### config.mk
export PLATFORM = ihp-sg13g2
export DESIGN_NAME = systolic_data_loader
export DESIGN_NICKNAME = d
export VERILOG_FILES = /design/src/rtl/systolic_data_loader.sv
export SDC_FILE = /design/constraint.sdc
export NUM_CORES = 1
export LEC_CHECK = 0
export ABC_AREA = 0
export BUFFER_PORTS_ARGS = -buffer_cell sg13g2_buf_2
export CORE_MARGIN = 18
export CORE_UTILIZATION = 40
export CTS_CLUSTER_DIAMETER = 100
export DETAILED_ROUTE_END_ITERATION = 8
export PLACE_DENSITY = 0.67
export SYNTH_ARGS = -nofsm -noshare
export SYNTH_HDL_FRONTEND = slang
export SYNTH_SLANG_ARGS = --single-unit
### constraint.sdc
create_clock -name clk -period 2.1 [get_ports clk]
set_clock_uncertainty 0.1 [all_clocks]
set_input_delay 0.21 -clock clk [delete_from_list [all_inputs] [get_ports clk]]
set_output_delay 0.21 -clock clk [all_outputs]
set_load 0.05 [all_outputs]
### src/rtl/systolic_data_loader.sv
// rtl/systolic_data_loader.sv - framed byte stream to four operand RAMs (A0, A1, W0, W1)
//
// Purpose:
//   Accepts one valid/ready framed stream and writes it, in order, into the
//   A0, A1, W0 and W1 operand RAMs, cfg_len_m1+1 words per RAM. Pulses
//   data_load_done once the last W1 write has been issued, which kicks off
//   the systolic array controller downstream.
//
// Ports:
//   clk, rst            clock; asynchronous active-high reset
//   load_start          1-cycle frame request (accepted only in IDLE and
//                       only while arr_ctrl_working is low)
//   cfg_len_m1          words per segment minus one, latched on accept
//   arr_ctrl_working    array controller busy, blocks new starts
//   in_data/in_valid/
//   in_last/in_ready    input stream
//   ram_wdata           write data shared by all RAMs
//   ram_*_addr/_wren    per-RAM write address and enable (registered)
//   data_load_done      1-cycle pulse after a correctly framed load
//   loader_busy         high whenever the loader is not IDLE
//   err_framing         sticky in_last mismatch flag, cleared on next start

module systolic_data_loader #(
    parameter int DATA_W = 8,
    parameter int ADDR_W = 8
) (
    input  logic              clk,
    input  logic              rst,
    input  logic              load_start,
    input  logic [ADDR_W-1:0] cfg_len_m1,
    input  logic              arr_ctrl_working,
    input  logic [DATA_W-1:0] in_data,
    input  logic              in_valid,
    input  logic              in_last,
    output logic              in_ready,
    output logic [DATA_W-1:0] ram_wdata,
    output logic [ADDR_W-1:0] ram_a0_addr,
    output logic              ram_a0_wren,
    output logic [ADDR_W-1:0] ram_a1_addr,
    output logic              ram_a1_wren,
    output logic [ADDR_W-1:0] ram_w0_addr,
    output logic              ram_w0_wren,
    output logic [ADDR_W-1:0] ram_w1_addr,
    output logic              ram_w1_wren,
    output logic              data_load_done,
    output logic              loader_busy,
    output logic              err_framing
);

    typedef enum logic [2:0] {
        S_IDLE  = 3'd0,
        S_LD_A0 = 3'd1,
        S_LD_A1 = 3'd2,
        S_LD_W0 = 3'd3,
        S_LD_W1 = 3'd4,
        S_DONE  = 3'd5
    } state_t;

    state_t                       state_q, state_d;
    logic [ADDR_W-1:0]            cnt_q, cnt_d;
    logic [ADDR_W-1:0]            len_q, len_d;
    logic                         err_q, err_d;
    logic [3:0]                   wren_q, wren_d;
    // One address register per RAM so each address holds its own last value.
    logic [3:0][ADDR_W-1:0]       addr_q, addr_d;
    logic [DATA_W-1:0]            wdata_q, wdata_d;
    logic                         done_q, done_d;

    logic                         loading;
    logic                         beat;
    logic                         last_word;
    logic                         final_beat;
    logic [1:0]                   seg;
    state_t                       seg_next;

    // Segment index of the RAM being filled and the state that follows it.
    always_comb begin
        seg      = 2'd0;
        seg_next = S_DONE;
        case (state_q)
            S_LD_A0: begin seg = 2'd0; seg_next = S_LD_A1; end
            S_LD_A1: begin seg = 2'd1; seg_next = S_LD_W0; end
            S_LD_W0: begin seg = 2'd2; seg_next = S_LD_W1; end
            S_LD_W1: begin seg = 2'd3; seg_next = S_DONE;  end
            default: begin seg = 2'd0; seg_next = S_DONE;  end
        endcase
    end

    assign loading    = (state_q == S_LD_A0) || (state_q == S_LD_A1) ||
                        (state_q == S_LD_W0) || (state_q == S_LD_W1);
    assign in_ready   = loading;
    assign beat       = in_valid && loading;
    assign last_word  = (cnt_q == len_q);
    assign final_beat = (state_q == S_LD_W1) && last_word;

    always_comb begin
        state_d = state_q;
        cnt_d   = cnt_q;
        len_d   = len_q;
        err_d   = err_q;
        wren_d  = 4'b0000;
        addr_d  = addr_q;
        wdata_d = wdata_q;
        // The done pulse trails the DONE state by one cycle.
        done_d  = (state_q == S_DONE);

        case (state_q)
            S_IDLE: begin
                if (load_start && !arr_ctrl_working) begin
                    state_d = S_LD_A0;
                    cnt_d   = '0;
                    len_d   = cfg_len_m1;
                    err_d   = 1'b0;
                end
            end
            S_LD_A0, S_LD_A1, S_LD_W0, S_LD_W1: begin
                if (beat) begin
                    // The write is issued even when the beat breaks framing.
                    wren_d[seg] = 1'b1;
                    addr_d[seg] = cnt_q;
                    wdata_d     = in_data;
                    if (in_last != final_beat) begin
                        err_d   = 1'b1;
                        cnt_d   = '0;
                        state_d = S_IDLE;
                    end else if (last_word) begin
                        cnt_d   = '0;
                        state_d = seg_next;
                    end else begin
                        cnt_d   = cnt_q + 1'b1;
                    end
                end
            end
            S_DONE: begin
                state_d = S_IDLE;
            end
            default: begin
                state_d = S_IDLE;
            end
        endcase
    end

    always_ff @(posedge clk or posedge rst) begin
        if (rst) begin
            state_q <= S_IDLE;
            cnt_q   <= '0;
            len_q   <= '0;
            err_q   <= 1'b0;
            wren_q  <= 4'b0000;
            addr_q  <= '0;
            wdata_q <= '0;
            done_q  <= 1'b0;
        end else begin
            state_q <= state_d;
            cnt_q   <= cnt_d;
            len_q   <= len_d;
            err_q   <= err_d;
            wren_q  <= wren_d;
            addr_q  <= addr_d;
            wdata_q <= wdata_d;
            done_q  <= done_d;
        end
    end

    assign ram_wdata      = wdata_q;
    assign ram_a0_addr    = addr_q[0];
    assign ram_a1_addr    = addr_q[1];
    assign ram_w0_addr    = addr_q[2];
    assign ram_w1_addr    = addr_q[3];
    assign ram_a0_wren    = wren_q[0];
    assign ram_a1_wren    = wren_q[1];
    assign ram_w0_wren    = wren_q[2];
    assign ram_w1_wren    = wren_q[3];
    assign data_load_done = done_q;
    assign loader_busy    = (state_q != S_IDLE);
    assign err_framing    = err_q;

endmodule
# Word level (Yosys, flattened, before mapping)
# Cells that the tools add are included.
# op_classes
add_sub_neg	1
n_mul	0
div	0
order_cmp	2
eq_ne	11
shifts	0
mux	23
n_bitwise	0
n_reduce_logical	17
# op_table
operator	n
8-bit two-way mux	5
32-bit bitwise mux	1
8-bit demux with 2-bit select	1
8-bit one-hot mux with 2 select lines	1
3-bit two-way mux	4
3-bit one-hot mux with 3 select lines	1
8-bit by 1-bit adder with 8-bit output, second input constant	1
8-bit == test	1
4-bit two-way mux	2
3-bit by 2-bit == test with 1-bit output, second input constant	2
3-bit == test, second input constant	2
2-bit inequality test, second input constant	3
2-bit one-hot mux with 3 select lines	1
3-bit one-hot mux with 2 select lines	1
3-bit AND reduction	2
1-bit logical AND	4
1-bit two-way mux	4
2-bit AND reduction	2
4-bit AND reduction	1
4-bit OR reduction	1
3-bit by 1-bit == test with 1-bit output, second input constant	1
3-bit logical NOT	1
1-bit logical OR	3
2-bit by 3-bit less-than comparator with 1-bit output, second input constant	1
8 further kinds	8
# totals
reg_bits	65
latchBits	0
mem_bits_rw	0
mem_bits_ro	0
in_bits	22
out_inout_bits	48
wordCells	65
memories	0

# Depth between registers and ports, before layout
# depth
ltp_word	8
mapped_depth	8

# Worst setup path before layout
# OpenSTA, ideal clock, no wires.
# synth_timing
path_kind	reg2reg
startpoint	register state_q[2]
endpoint	register wdata_q[0] (netlist: ram_wdata[0])
setup_time_ps	123
arrival_ps	1222
required_ps	1877
path_slack_ps	655
stages_incl_launch_ff	7
n_path_buf	2
path_cell_list	dfrbpq_1 buf_4 or3_1 and2_1 nand2_1 buf_1 mux2_1
# synth_via
elab_chain_cells	6
elab_cells_between_ends	10
classes_between	eq/ne (4); reduce/logical (6)
# synth_lines
element	line	rtl
start: declaration	59	state_t state_q, state_d;
start signal: assignment	154	state_q <= state_d;
3-bit by 1-bit == test with 1-bit output or 3-bit by 2-bit == test with 1-bit output (tied branches)	89	assign loading = (state_q == S_LD_A0) || (state_q == S_LD_A1) ||
1-bit logical OR (2 in series)	89	
1-bit logical OR (*)	90	(state_q == S_LD_W0) || (state_q == S_LD_W1);
net in_ready	35	output logic in_ready,
1-bit logical AND (*)	92	assign beat = in_valid && loading;
2-bit AND reduction (no line) (*)	n/a	
end signal: assignment	160	wdata_q <= wdata_d;
end: declaration	66	logic [DATA_W-1:0] wdata_q, wdata_d;
# Mark *: on every way through the listed nets, which the timed path passes. The rest lies on a longest branch.
# A chain may end at the register's enable or synchronous reset.

# Worst setup path after layout
# layout_timing
startpoint	register cnt_q[2]
endpoint	register state_q[1]
# layout_via
elab_chain_cells	6
elab_cells_between_ends	8
classes_between	eq/ne (3); mux (3); reduce/logical (2)
# layout_lines
element	line	rtl
start: declaration	60	logic [ADDR_W-1:0] cnt_q, cnt_d;
start signal: assignment	155	cnt_q <= cnt_d;
8-bit == test (*)	93	assign last_word = (cnt_q == len_q);
1-bit logical AND	94	assign final_beat = (state_q == S_LD_W1) && last_word;
1-bit inequality test	122	if (in_last != final_beat) begin
3-bit two-way mux	122	
3-bit two-way mux	117	if (beat) begin
3-bit one-hot mux with 2 select lines	107	case (state_q)
# Every way passes the cells marked *; elsewhere a longest branch is shown, timed or not. The select of a mux whose other input is x is not followed.

==> results.cfg <==
[status]
status = complete, but fails checks
violations = max-fanout violations

[power_and_ir_drop]
p_leak_nw = 420
power_frac_comb_pct = 28.1
swShare_pct = 27.5
p_int_mw = 3.25
cellPowerDensity_nw_per_um2 = 701
ir_worst_vdd_mv = 6.04
seqPwrFrac_pct = 50.9
power_switching_mw = 1.23
p_clk_share_pct = 21.0
power.total_mw = 4.49

[setup_path]
start_kind = register
worstPathCellList = xnor2_1 > nand4_1 > o21ai_1 > nand3_1 > mux2_1 > or2_1
reg2reg_depth = 6
cp_top_family = simple AND/OR/NAND/NOR gates
arrival_ps = 1620
crit_cells = 6
max_stage_delay_ps = 310
ff2ff_setup_slack_ps = 600
endpoint_kind = register
slowest_stage = dfrbpq_1
crit_fanout = 7
worstPathRequired_ps = 2220
crit_type = register to register
crit_buf_inv = 0

[route]
drcViolationCount = 0
via_per_inst = 5.49
ant_nets = 0
wl_per_cell_um = 26.4
drtIter0Drc = 93
wirelength_um = 8730
vias = 1817
drtPass1Iterations = 4

[timing]
final.period_utilization_pct = 71.5
drv_fanout = 1
hold_viol = 0
slew_violations = 0
slew_headroom_pct = 78.2
rsz0062_at_grt = no
setup_violations = 0
timing.setup.tns_ps = 0
fmax_mhz = 666
setup_ws_ps = 598
tightest_slew_ps = 546
period_minus_slack_ps = 1500

[global_routing]
first_global_vias = 1917
grt_start_max_net_pins = 17
grtUsageTotal_pct = 5.54
grt_pass1_wl_um = 13200
gr-total-overflow = 0
antenna_found_initial = 0

[synthesis]
ys_warn_count = 1
syn_avg_cell_area_um2 = 24.5
syn_inst = 209
netlist_area_um2 = 5110
synth_top_cell_by_area = dfrbpq_1
synthTopCellsByArea = dfrbpq_1 62%, mux2_1 16%, xnor2_1 2.8%, buf_8 2.8%, xor2_1 2.0%
synth_fp_nets = 231
ys_seq_area_share_pct = 62.3
netlist.area_leader.share_pct = 62.3
synth_cell_types = 28
ys_seq_elements = 65

[floorplanning]
fp.dieH_um = 149
die_width_um = 149
initial_core_util_pct = 41.4
rows = 29
die_area_um2 = 22200
io_pins = 70
taps = 0
core_um2 = 12400

[cts]
cts.sinks = 65
holdBufCountCts = 16
cts_tree = built
postCtsSetupRepairBufs = 0
cts_resized = 0
htreeDepth = 4
cts_root_buf = buf_4
insertion_delay_ps = 330
clock_path_buffers = 2
numCtsBuffers = 17
clkTransAtPathRegs_ps = 30

[place]
gp_congestion = 0.474
port_buffers = 69
dp_hpwl_um = 6490
dpl_worst_slack_ps = 605

[cells_and_area]
syn2layout_area_growth_pct = 25.3
final_cell_mix = 71 x buf_2, 65 x dfrbpq_1, 46 x mux2_1
n_fill_cell = 669
fin_nets = 340
drive_above_1_share_pct = 28.1
final_common_cell = buf_2
final_util_pct = 51.8
n_antenna_cell = 0

[worst_hold_path]
hold_path_depth = 3
hold_path_class = input port to register

[job]
maxCapViolCount = 0
cells in the mapped netlist:
library cell  instances
or2_1                 1
xor2_1                7
and2_1                4
nor3_1                2
a22oi_1               1
nand3_1               6
nor4_1                2
nor2_1               10
buf_2                 1
dfrbpq_1             65
a21o_1                1
buf_1                 6
and3_1                4
nand4_1               6
nand2b_1              3
mux2_2                4
nor2b_1               1
o21ai_1               5
xnor2_1              10
a21oi_1               1
or2_2                 1
nand3b_1              1
inv_1                 7
buf_8                 6
or3_1                 1
buf_4                 1
nand2_1               6
mux2_1               46
per-stage QoR:
step	hold slack, ps	cell area, um^2	cells
6_report	63.3	6410	331
5_1_grt	47.0	6410	331
4_1_cts	49.9	6410	331
3_5_place_dp	179	5670	283
3_3_place_gp	178	5670	283
2_1_floorplan	203	5110	209
final cells by class:
cell class,count,area [um^2],share of cell area [%]
clock buffers,17,392,6.12
clock inverters,15,81.6,1.27
flip-flops and latches,65,3180,49.7
inverters,7,38.1,0.595
multi-input cells,123,1680,26.3
repair buffers,104,1030,16.1
cells by family after synthesis:
family	after synthesis	share of synthesized area (%)
compound gates	8	1.52
xor+xnor	17	4.82
buf+inv	21	4.82
flops	65	62.3
mux	50	17.9
simple gates	48	8.69
flip-flops by register name (all words and copies together), names as in the netlist, 4 cells and up:
| signal | cells |
|---|---|
| cnt_q | 8 |
| ram_w0_addr | 8 |
| ram_a1_addr | 8 |
| len_q | 8 |
| wren_q | 4 |
| ram_w1_addr | 8 |
| ram_a0_addr | 8 |
| ram_wdata | 8 |
final timing paths:
check,from,to
worst min-delay path,in_last,state_q[1]
worst max-delay path,cnt_q[2],state_q[1]
min in group asynchronous,rst,ram_w0_addr[4]
max in group asynchronous,rst,ram_wdata[3]
worst min register to register,err_framing,err_framing
worst max register to register,cnt_q[2],state_q[1]
tightest hold or removal path, cell delays in order:
cell and delay, ps:
buf_2 90, nor4_1 60, or2_1 100
power by group through the flow:
| stage | registers, mW | clock network (mW) | logic [mW] |
|---|---|---|---|
| floorplan | 2.59 | 0 | 0.702 |
| global placement | 2.30 | 0 | 1.24 |
| finish | 2.29 | 0.944 | 1.26 |
| detailed placement | 2.31 | 0 | 1.25 |
| global route | 2.33 | 1.02 | 1.35 |
| CTS | 2.29 | 0.961 | 1.27 |
routing by layer:
layer   track usage [%]  share of wire [%]  up-vias  wire length (um)
Metal1                -                  -     1004                 -
Metal5                0                  0        -                 0
Metal4                0               0.54        0                47
Metal2             14.1                 56      803              4900
Metal3             8.64                 43       10              3780
Power figures use the tool's default switching activity.
